==> src/rtl/paralelo_serial.sv <==
// Parallel-to-serial transmitter: sends SYNC_BYTES comma bytes after reset, then
// payload bytes (or idle fill), MSB first, one bit per clk_32f cycle.
module paralelo_serial #(
    parameter logic [7:0] COM        = 8'hBC,
    parameter logic [7:0] IDL        = 8'h7C,
    parameter int         SYNC_BYTES = 4
) (
    input  logic       clk_32f,
    input  logic       reset,
    input  logic [7:0] data_in,
    input  logic       valid_in,
    output logic       data_out,
    output logic       ready_out,
    output logic       active_out
);

    typedef enum logic {SYNC, ACTIVE} state_e;

    localparam logic [2:0] SYNC_LAST = 3'(SYNC_BYTES);

    state_e     state_q;
    logic [2:0] bit_cnt_q;
    logic [2:0] sync_cnt_q;
    logic [7:0] byte_q;
    logic [7:0] byte_d;
    logic       dout_q;

    logic load;
    logic take_payload;

    assign load         = (bit_cnt_q == 3'd0);
    assign take_payload = (state_q == ACTIVE) || (sync_cnt_q == SYNC_LAST);

    // Byte selection only matters on the load edge; otherwise the register holds.
    always_comb begin
        // NOTE: default assignment first so no path leaves byte_d unassigned (no latch).
        byte_d = byte_q;
        if (load) begin
            if (take_payload) byte_d = valid_in ? data_in : IDL;
            else              byte_d = COM;
        end
    end

    always_ff @(posedge clk_32f) begin
        if (reset) begin
            // NOTE: reset is synchronous; every register, including the byte register, is cleared here.
            state_q    <= SYNC;
            bit_cnt_q  <= 3'd0;
            sync_cnt_q <= 3'd0;
            byte_q     <= 8'h00;
            dout_q     <= 1'b0;
        end else begin
            // NOTE: non-blocking assignments so every register samples the pre-edge values.
            bit_cnt_q <= bit_cnt_q + 3'd1;
            byte_q    <= byte_d;
            dout_q    <= load ? byte_d[7] : byte_q[3'd7 - bit_cnt_q];
            if (load && state_q == SYNC) begin
                if (sync_cnt_q == SYNC_LAST) state_q    <= ACTIVE;
                else                         sync_cnt_q <= sync_cnt_q + 3'd1;
            end
        end
    end

    assign data_out   = dout_q;
    assign ready_out  = load && take_payload;
    assign active_out = (state_q == ACTIVE);

endmodule

==> config.mk <==
export PLATFORM = ihp-sg13g2
export DESIGN_NAME = paralelo_serial
export DESIGN_NICKNAME = d
export VERILOG_FILES = /design/src/rtl/paralelo_serial.sv
export SDC_FILE = /design/constraint.sdc
export NUM_CORES = 1
export LEC_CHECK = 0
export ABC_AREA = 1
export CORE_AREA = 20 20 83 86
export DETAILED_ROUTE_END_ITERATION = 8
export DIE_AREA = 0 0 103 106
export DONT_BUFFER_PORTS = 1
export PLACE_DENSITY = 0.49
export SLEW_MARGIN = 10
export SYNTH_ARGS = -nofsm -noshare
export SYNTH_HDL_FRONTEND = slang
export SYNTH_SLANG_ARGS = --single-unit
==> constraint.sdc <==
create_clock -name clk_32f -period 1.01 [get_ports clk_32f]
set_clock_uncertainty 0.15 [all_clocks]
set_input_delay 0.0505 -clock clk_32f [delete_from_list [all_inputs] [get_ports clk_32f]]
set_output_delay 0.0505 -clock clk_32f [all_outputs]
set_load 0.02 [all_outputs]
==> metrics, run 1 <==
total overflow reported by the global router=0; period utilisation layout=1.02; nets=150; Max Cap Violations=0; r2r setup slk=-0.01 ns; RSZ-0062 raised after global routing=yes; count of different cell masters after synthesis=20; Root Driver=buf_2; number of setup violations in the final report=6; top cell type's share of synthesized area=0.539; failing checks=negative setup slack; Die Ht=106 um; Multi-input gate area=577 um2; Die Footprint=0.0109 mm2; Achievable Freq=0.970 GHz; Std-Cell Rows=16; largest net degree at the start of global routing=11; Finished Cell Area=0.00189 mm2; Min-Delay Startpoint=byte_q[6]; FF-to-FF path depth=7; Hold EP=byte_q[6]; Final Wtd Congestion=0.539; All-Layer GR Usage=0.0368; Max-Slew Margin vs Limit=0.928; drt via density=5.01; Final Non-Filler Cells=138; ANT nets after route=0; Final Util=0.501; hold path cells=2; worst r2r dst=byte_q[6]; Worst VDD drop=3910 uV; Tightest Pin Transition=0.182 ns; CTS buffer count=5; final count of hold timing violations=0; Yosys reg bits=15; Synthesis Warnings=1; Worst-Skew Late Latency=0.18 ns; Ant. Diodes=0; run status=finished, violations left; nature of the critical path endpoint=output port; # IOs=14; starting density of the core=0.362; initial antenna violation count=0; Placeable Area=0.00377 mm2; max-fanout violation count=0; clk buf depth=2; DRT iter0 DRCs=28; Tot Pwr=1.27 mW; dominant cell type by area after synthesis=dfrbpq_1; DRC errors left=0; routed vias=692; CP required=0.81 ns; register area=742 um2; vias in the first global route=735; crit start category=register; TritonCTS clock tree=done; sequential element share of the synthesized area=0.539; DP Area=0.00153 mm2; dpl hpwl=1.95 mm; LEAKAGE=123 nW; layout cell share with drive strength beyond 1=0.217; placed cells=114; Synth Instances=91; Clock Sink Count=15; Hold Crit Class=reg -> reg; die width=103 um; Synth Cell Area=0.00136 mm2; H-tree depth=2; syn_area_per_cell=15.0 um2; # fillers=247; clk slew on worst S/H paths=0.05 ns; PwrDens=674 mW/mm2; Arr. time, crit path=0.83 ns; top post-synthesis cells by area=dfrbpq_1 54%, a21oi_1 8.0%, nand2_1 7.4%, o21ai_1 5.3%, inv_1 4.4%; Tmin final=1.03 ns; setup tns final=-0.0777 ns; drt first pass iters=4; WS Path Type=reg -> out; highest net fanout along the worst path=5; RR Startpoint=bit_cnt_q[0]; tapcells inserted=0; first-pass GRT wire length=4.20 mm; wire length per cell=19.7 um; Detailed Route WL=2.72 mm; Port Buffers=0; area grow syn2layout=38.6%; final worst slack=-0.0212 ns; Max Transition Viols Final=0
worst max-delay path by stage:
stage	start	slack (ns)	cells after the start	to
after floorplan	bit_cnt_q[0]	0.06	5	byte_q[0]
after global placement	bit_cnt_q[2]	0.001	5	byte_q[0]
after detailed placement	bit_cnt_q[1]	-0.002	5	byte_q[0]
after CTS	bit_cnt_q[1]	-0.02	5	byte_q[5]
after global routing	bit_cnt_q[1]	-0.09	7	byte_q[6]
final	bit_cnt_q[0]	-0.02	5	ready_out
report_power, final:
group / total (mW) / switching (mW) / internal [mW]
sequential: 0.872 / 0.0190 / 0.853
clock: 0.229 / 0.128 / 0.100
combinational: 0.173 / 0.0909 / 0.0824
total: 1.27 / 0.238 / 1.04
cell usage after synthesis (all sizes together):
master and count:
o21ai 8, nand2 15, a21oi 12, nand2b 1, nor2b 2, and2 2
buf 1, nand4 2, xnor2 1, dfrbpq 15, nor3 4, nand3 5
tiehi 1, inv 13, nor2 9
per-stage QoR:
stage / setup slack, ns / hold WS [ns]
5_1_grt: -0.0871 / 0.187
4_1_cts: -0.0207 / 0.163
6_report: -0.0212 / 0.165
3_3_place_gp: 0.000972 / -0.0418
2_1_floorplan: 0.0556 / 0.00447
3_5_place_dp: -0.00233 / -0.0403
metal layers:
metal   global-route usage  wire, um  up-vias
Metal2              0.0924      1510      297
Metal4                   0        18        0
Metal1                   -         -      387
Metal5                   0         0        -
Metal3              0.0596      1180        8
area by class of cell:
| class | instances | area share |
|---|---|---|
| tie | 15 | 0.0576 |
| inverter | 13 | 0.0432 |
| multi-input combinational | 61 | 0.305 |
| timing repair buffer | 28 | 0.175 |
| clock inverter | 1 | 0.00288 |
| sequential | 15 | 0.393 |
| clock buffer | 5 | 0.0240 |
state kept, by name (all words and copies together), names as in the netlist:
register,cells
bit_cnt_q,3
active_out,1
sync_cnt_q,3
byte_q,7
data_out,1
logic make-up (layout without fill, tap and decap cells):
family,Yosys count,in the layout,synth area share
other,1,15,0.00532
buffers and inverters,14,47,0.0598
flip-flops,15,15,0.539
AO/OA/AOI/OAI,20,20,0.133
AND/OR/NAND/NOR,40,40,0.253
XOR/XNOR,1,1,0.0106
worst max-delay path: stages, from the launching register on:
cell	delay [ns]
dfrbpq_2	0.19
nor2_2	0.07
nand2_2	0.11
buf_2	0.11
nor2_2	0.07
buf_8	0.09
placed cells by master, fill, tap and decap left out, types with 4 or more instances in the layout:
| cell type | synthesis | layout |
|---|---|---|
| a21oi_1 | 12 | 10 |
| buf_1 | 1 | 14 |
| buf_2 | 0 | 7 |
| dfrbpq_1 | 15 | 11 |
| dfrbpq_2 | 0 | 4 |
| dlygate4sd3_1 | 0 | 10 |
| inv_1 | 11 | 10 |
| nand2_1 | 14 | 13 |
| nand3_1 | 5 | 5 |
| nor2_2 | 2 | 6 |
| o21ai_1 | 8 | 8 |
| tiehi | 1 | 15 |
timing repair:
action | in CTS | in global routing
endpoints found under the hold margin | 15 | 0
hold buffers | 10 | 0
endpoints found under the setup margin | 7 | 13
gates resized for setup | 6 | 13
setup buffers | 3 | 4
pin swaps | 4 | 9
Note: power is estimated with default switching activity, not from simulation.
==> run 2: changes to the inputs <==
--- a/config.mk
+++ b/config.mk
@@ -10,7 +10,7 @@
 export DETAILED_ROUTE_END_ITERATION = 8
 export DIE_AREA = 0 0 103 106
 export DONT_BUFFER_PORTS = 1
-export PLACE_DENSITY = 0.49
+export PLACE_DENSITY = 0.48
 export SLEW_MARGIN = 10
 export SYNTH_ARGS = -nofsm -noshare
 export SYNTH_HDL_FRONTEND = slang
==> constraint.sdc (replaced) <==
create_clock -name clk_32f -period 1.15 [get_ports clk_32f]
set_clock_uncertainty 0.15 [all_clocks]
set_input_delay 0.0575 -clock clk_32f [delete_from_list [all_inputs] [get_ports clk_32f]]
set_output_delay 0.0575 -clock clk_32f [all_outputs]
set_load 0.02 [all_outputs]
==> metrics, run 2 (synthesized netlist as in run 1, its figures left out) <==
Largest stage delay, worst path=0.21 ns (was 0.19 ns); initial antenna violation count=0 (unchanged); Max Transition Viols Final=0 (unchanged); period utilisation layout=0.912; highest net fanout along the worst path=6 (was 5); final count of hold timing violations=0 (unchanged); drt via density=4.97 (was 5.01); DRC errors left=0 (unchanged); CP required=1.05 ns (was 0.81 ns); tapcells inserted=0 (unchanged); PwrDens=623 mW/mm2 (was 674 mW/mm2); Largest Register=byte_q (unchanged); dpl hpwl=1.82 mm (was 1.95 mm); H-tree depth=2 (unchanged); TritonCTS clock tree=done (unchanged); largest net degree at the start of global routing=11 (unchanged); Hold Crit Class=reg -> reg (unchanged); nature of the critical path endpoint=register (was output port); most frequent cells in the layout=15 x tiehi, 14 x nand2_1, 13 x dfrbpq_1 (was 15 x tiehi, 14 x buf_1, 13 x nand2_1); Port Buffers=0 (unchanged); die width=103 um (unchanged); area grow syn2layout=27.1% (was 38.6%); Ant. Diodes=0 (unchanged); DRT iter0 DRCs=27 (was 28); final worst slack=0.102 ns (was -0.0212 ns); Tmin final=1.05 ns; wl on Metal2=1.24 mm (was 1.51 mm); All-Layer GR Usage=0.0359 (was 0.0368); clk slew on worst S/H paths=0.04 ns (was 0.05 ns); nets=139 (was 150); # fillers=248 (was 247); number of setup violations in the final report=0 (was 6); ANT nets after route=0 (unchanged); Std-Cell Rows=16 (unchanged); CP max stage cell=dfrbpq_2 (unchanged); first-pass GRT wire length=4.00 mm (was 4.20 mm); critical-path cell list=nor2_2, nand2_2, buf_1, nor3_2, a21oi_1 (was nor2_2, nand2_2, buf_2, nor2_2, buf_8); RSZ-0062 raised after global routing=no (was yes); Max-Slew Margin vs Limit=0.934 (was 0.928); WS Path Type=reg -> reg (was reg -> out); pre-CTS setup slack=0.0919 ns (was -0.00233 ns); Largest regs=byte_q: 7 flops, bit_cnt_q: 3 flops, sync_cnt_q: 3 flops (unchanged); clk buf depth=2 (unchanged); crit start category=register (unchanged); Metal3 wire len=1.17 mm (was 1.18 mm); Worst-Skew Late Latency=0.18 ns (about the same); commonest non-fill, non-tap cell in the layout=tiehi (unchanged); Arr. time, crit path=0.95 ns (was 0.83 ns); Die Footprint=0.0109 mm2 (unchanged); Placeable Area=0.00377 mm2 (unchanged); drt first pass iters=4 (unchanged); layout cell share with drive strength beyond 1=0.126 (was 0.217); Die Ht=106 um (unchanged); starting density of the core=0.362 (unchanged); Final Wtd Congestion=0.529 (was 0.539); r2r setup slk=0.10 ns (was -0.01 ns); Root Driver=buf_2 (unchanged); CTS buffer count=5 (unchanged); vias in the first global route=692 (was 735); max-fanout violation count=0 (unchanged); Largest register FFs=7 (unchanged); Detailed Route WL=2.43 mm (was 2.72 mm); setup tns final=0 ns (was -0.0777 ns); Max Cap Violations=0 (unchanged); routed vias=631 (was 692); Worst VDD drop=3140 uV (was 3910 uV); run status=complete, no violations (was finished, violations left); wire length per cell=19.1 um (was 19.7 um); total overflow reported by the global router=0 (unchanged); Achievable Freq=0.954 GHz; LEAKAGE=132 nW (was 123 nW); Metal4 WL post-DR=19 um (was 18 um); Tightest Pin Transition=0.166 ns (was 0.182 ns); Clock Sink Count=15 (unchanged); # IOs=14 (unchanged)
run 2: metrics by stage:
| step | hold slack (ns) | area [um2] | std cells | util | total power, mW |
|---|---|---|---|---|---|
| after detailed placement | -0.0313 | 1480 | 107 | 0.392 | 0.854 |
| after CTS | 0.167 | 1690 | 123 | 0.449 | 1.08 |
| after global placement | -0.0335 | 1480 | 107 | 0.392 | 0.853 |
| after global routing | 0.143 | 1730 | 127 | 0.460 | 1.13 |
| after floorplan | 0.0115 | 1470 | 105 | - | 0.837 |
| final | 0.127 | 1730 | 127 | 0.460 | 1.08 |
run 2: repair_timing:
action | CTS | global route
setup endpoints to repair | 0 | 3
setup buffers | 0 | 3
hold buffers | 10 | 0
resized for setup | 0 | 4
endpoints found under the hold margin | 15 | 0
run 2: where the power goes:
| group | total [mW] | switching [mW] | internal, mW |
|---|---|---|---|
| clock network | 0.202 | 0.113 | 0.0883 |
| registers | 0.765 | 0.0187 | 0.747 |
| logic | 0.114 | 0.0621 | 0.0515 |
| total | 1.08 | 0.194 | 0.886 |
run 2: worst paths after layout:
path	startpoint	to	depth (start not counted)
worst max-delay path	bit_cnt_q[1]	byte_q[5]	5
worst min-delay path	bit_cnt_q[0]	bit_cnt_q[0]	1
worst max register to register	bit_cnt_q[1]	byte_q[5]	5
worst min register to register	bit_cnt_q[0]	bit_cnt_q[0]	1
run 2: metal layers:
| layer | GRT usage | up-vias | part of all wire |
|---|---|---|---|
| Metal5 | 0 | - | 0 |
| Metal2 | 0.0841 | 261 | 0.51 |
| Metal1 | - | 364 | - |
| Metal3 | 0.0625 | 6 | 0.48 |
| Metal4 | 0 | 0 | 0.0078 |
run 2: area by class of cell:
cell class | instances | area [um2] | area share
multi-input combinational | 61 | 546 | 0.315
inverter | 13 | 74.4 | 0.0429
clock inverter | 1 | 5.44 | 0.00314
timing repair buffer | 17 | 216 | 0.124
sequential | 15 | 738 | 0.426
tie | 15 | 109 | 0.0628
clock buffer | 5 | 45.4 | 0.0262
run 2: critical path, delay by kind of cell (launching register included):
kind | cells | cell delay [ns]
AO/OA/AOI/OAI | 1 | 0.10
buffers and inverters | 1 | 0.11
flip-flops | 1 | 0.21
AND/OR/NAND/NOR | 3 | 0.36
==> run 3: changes to the inputs <==
--- a/config.mk
+++ b/config.mk
@@ -6,11 +6,10 @@
 export NUM_CORES = 1
 export LEC_CHECK = 0
 export ABC_AREA = 1
+export BUFFER_PORTS_ARGS = -buffer_cell sg13g2_buf_2
 export CORE_AREA = 20 20 83 86
 export DETAILED_ROUTE_END_ITERATION = 8
 export DIE_AREA = 0 0 103 106
-export DONT_BUFFER_PORTS = 1
-export PLACE_DENSITY = 0.48
 export SLEW_MARGIN = 10
 export SYNTH_ARGS = -nofsm -noshare
 export SYNTH_HDL_FRONTEND = slang
==> metrics, run 3 (synthesized netlist as in run 1, its figures left out) <==
# IOs=14 (unchanged); highest net fanout along the worst path=7 (was 6); Clock Sink Count=15 (unchanged); Tmin final=1.07 ns (was 1.05 ns); Root Driver=buf_2 (unchanged); WS Path Type=reg -> reg (unchanged); Finished Cell Area=0.00183 mm2 (was 0.00173 mm2); DRC errors left=0 (unchanged); Arr. time, crit path=0.99 ns (was 0.95 ns); period utilisation layout=0.930 (was 0.912); Worst VDD drop=4350 uV (was 3140 uV); area grow syn2layout=34.4% (was 27.1%); DRT iter0 DRCs=43 (was 27); drt via density=4.97 (about the same); Tot Pwr=1.10 mW (was 1.08 mW); most frequent cells in the layout=19 x buf_2, 15 x tiehi, 14 x nand2_1 (was 15 x tiehi, 14 x nand2_1, 13 x dfrbpq_1); commonest non-fill, non-tap cell in the layout=buf_2 (was tiehi); vias in the first global route=715 (was 692); nets=150 (was 139); Die Footprint=0.0109 mm2 (unchanged); LEAKAGE=128 nW (was 132 nW); DP Area=0.00158 mm2 (was 0.00148 mm2); TritonCTS clock tree=done (unchanged); setup tns final=0 ns (unchanged); H-tree depth=2 (unchanged); die width=103 um (unchanged); CTS buffer count=5 (unchanged); Ant. Diodes=0 (unchanged); Metal3 wire len=1.11 mm (was 1.17 mm); final count of hold timing violations=0 (unchanged); pre-CTS setup slack=0.0323 ns (was 0.0919 ns); dpl hpwl=1.83 mm (was 1.82 mm); Final Util=0.486 (was 0.460); Die Ht=106 um (unchanged); CP required=1.07 ns (was 1.05 ns); Max-Slew Margin vs Limit=0.931 (was 0.934); layout cell share with drive strength beyond 1=0.225 (was 0.126); All-Layer GR Usage=0.0359 (unchanged); crit start category=register (unchanged); RR Startpoint=bit_cnt_q[0] (was bit_cnt_q[1]); total overflow reported by the global router=0 (unchanged); Largest Register=byte_q (unchanged); Std-Cell Rows=16 (unchanged); Hold Crit Class=in -> reg (was reg -> reg); Achievable Freq=0.935 GHz (was 0.954 GHz); PwrDens=601 mW/mm2 (was 623 mW/mm2); first-pass GRT wire length=4.05 mm (was 4.00 mm); Max Transition Viols Final=0 (unchanged); routed vias=686 (was 631); initial antenna violation count=0 (unchanged); Largest regs=byte_q: 7 flops, bit_cnt_q: 3 flops, sync_cnt_q: 3 flops (unchanged); Max Cap Violations=0 (unchanged); Port Buffers=13 (was 0); wire length per cell=18.1 um (was 19.1 um); # fillers=237 (was 248); Critical path origin=bit_cnt_q[0] (was bit_cnt_q[1]); Largest register FFs=7 (unchanged); tapcells inserted=0 (unchanged); Hold Slack=0.0598 ns (was 0.127 ns); run status=complete, no violations (unchanged); Min-Delay Startpoint=data_in[7] (was bit_cnt_q[0]); number of setup violations in the final report=0 (unchanged); Placeable Area=0.00377 mm2 (unchanged); nature of the critical path endpoint=register (unchanged); Worst-Skew Late Latency=0.19 ns (was 0.18 ns); drt first pass iters=4 (unchanged); largest net degree at the start of global routing=9 (was 11); clk slew on worst S/H paths=0.06 ns (was 0.04 ns); ANT nets after route=0 (unchanged); starting density of the core=0.362 (unchanged); final worst slack=0.0807 ns (was 0.102 ns); placed cells=118 (was 107); clk buf depth=2 (unchanged); max-fanout violation count=0 (unchanged); Metal4 WL post-DR=31 um (was 19 um); Tightest Pin Transition=0.172 ns (was 0.166 ns); Final Non-Filler Cells=138 (was 127); wl on Metal2=1.35 mm (was 1.24 mm); Detailed Route WL=2.49 mm (was 2.43 mm); RSZ-0062 raised after global routing=no (unchanged); Final Wtd Congestion=0.491 (was 0.529)
-- run 3: routing by layer --
metal	share of wire	global-route usage	vias to the layer above
Metal1	-	-	386
Metal2	0.54	0.0887	292
Metal3	0.45	0.0592	8
Metal4	0.012	0	0
Metal5	0	0	-
-- run 3: worst max-delay path, stage by stage (launching register included) --
cell      delay [ns]
dfrbpq_2        0.21
nor2_2          0.08
nand2_2         0.12
buf_2           0.11
nor2_2          0.08
inv_2           0.06
nor2b_2         0.06
nor2_1          0.04
nor2_1          0.05
-- run 3: layout make-up --
class                   instances  area [um2]  area share
flip-flops and latches         15         738       0.403
multi-input cells              61         550       0.300
repair buffers                 28         310       0.169
tie cells                      15         109      0.0593
inverters                      13        76.2      0.0415
clock buffers                   5        45.4      0.0247
clock inverters                 1        5.44     0.00297
-- run 3: worst paths after layout --
path | end | slack [ns] | cells past startpoint
setup / recovery | sync_cnt_q[1] | 0.08 | 8
hold / removal | data_out | 0.06 | 5
setup reg to reg | sync_cnt_q[1] | 0.08 | 8
hold reg to reg | bit_cnt_q[0] | 0.14 | 1
-- run 3: repair_timing --
action	4_1_cts	5_1_grt
hold buffers	9	0
gates resized for setup	0	6
hold endpoints to repair	7	0
endpoints found under the setup margin	0	4
setup buffers	0	5
-- run 3: power breakdown --
part	total, mW	internal (mW)	switching, mW
logic	0.129	0.0610	0.0682
clock network	0.209	0.0885	0.120
registers	0.764	0.746	0.0176
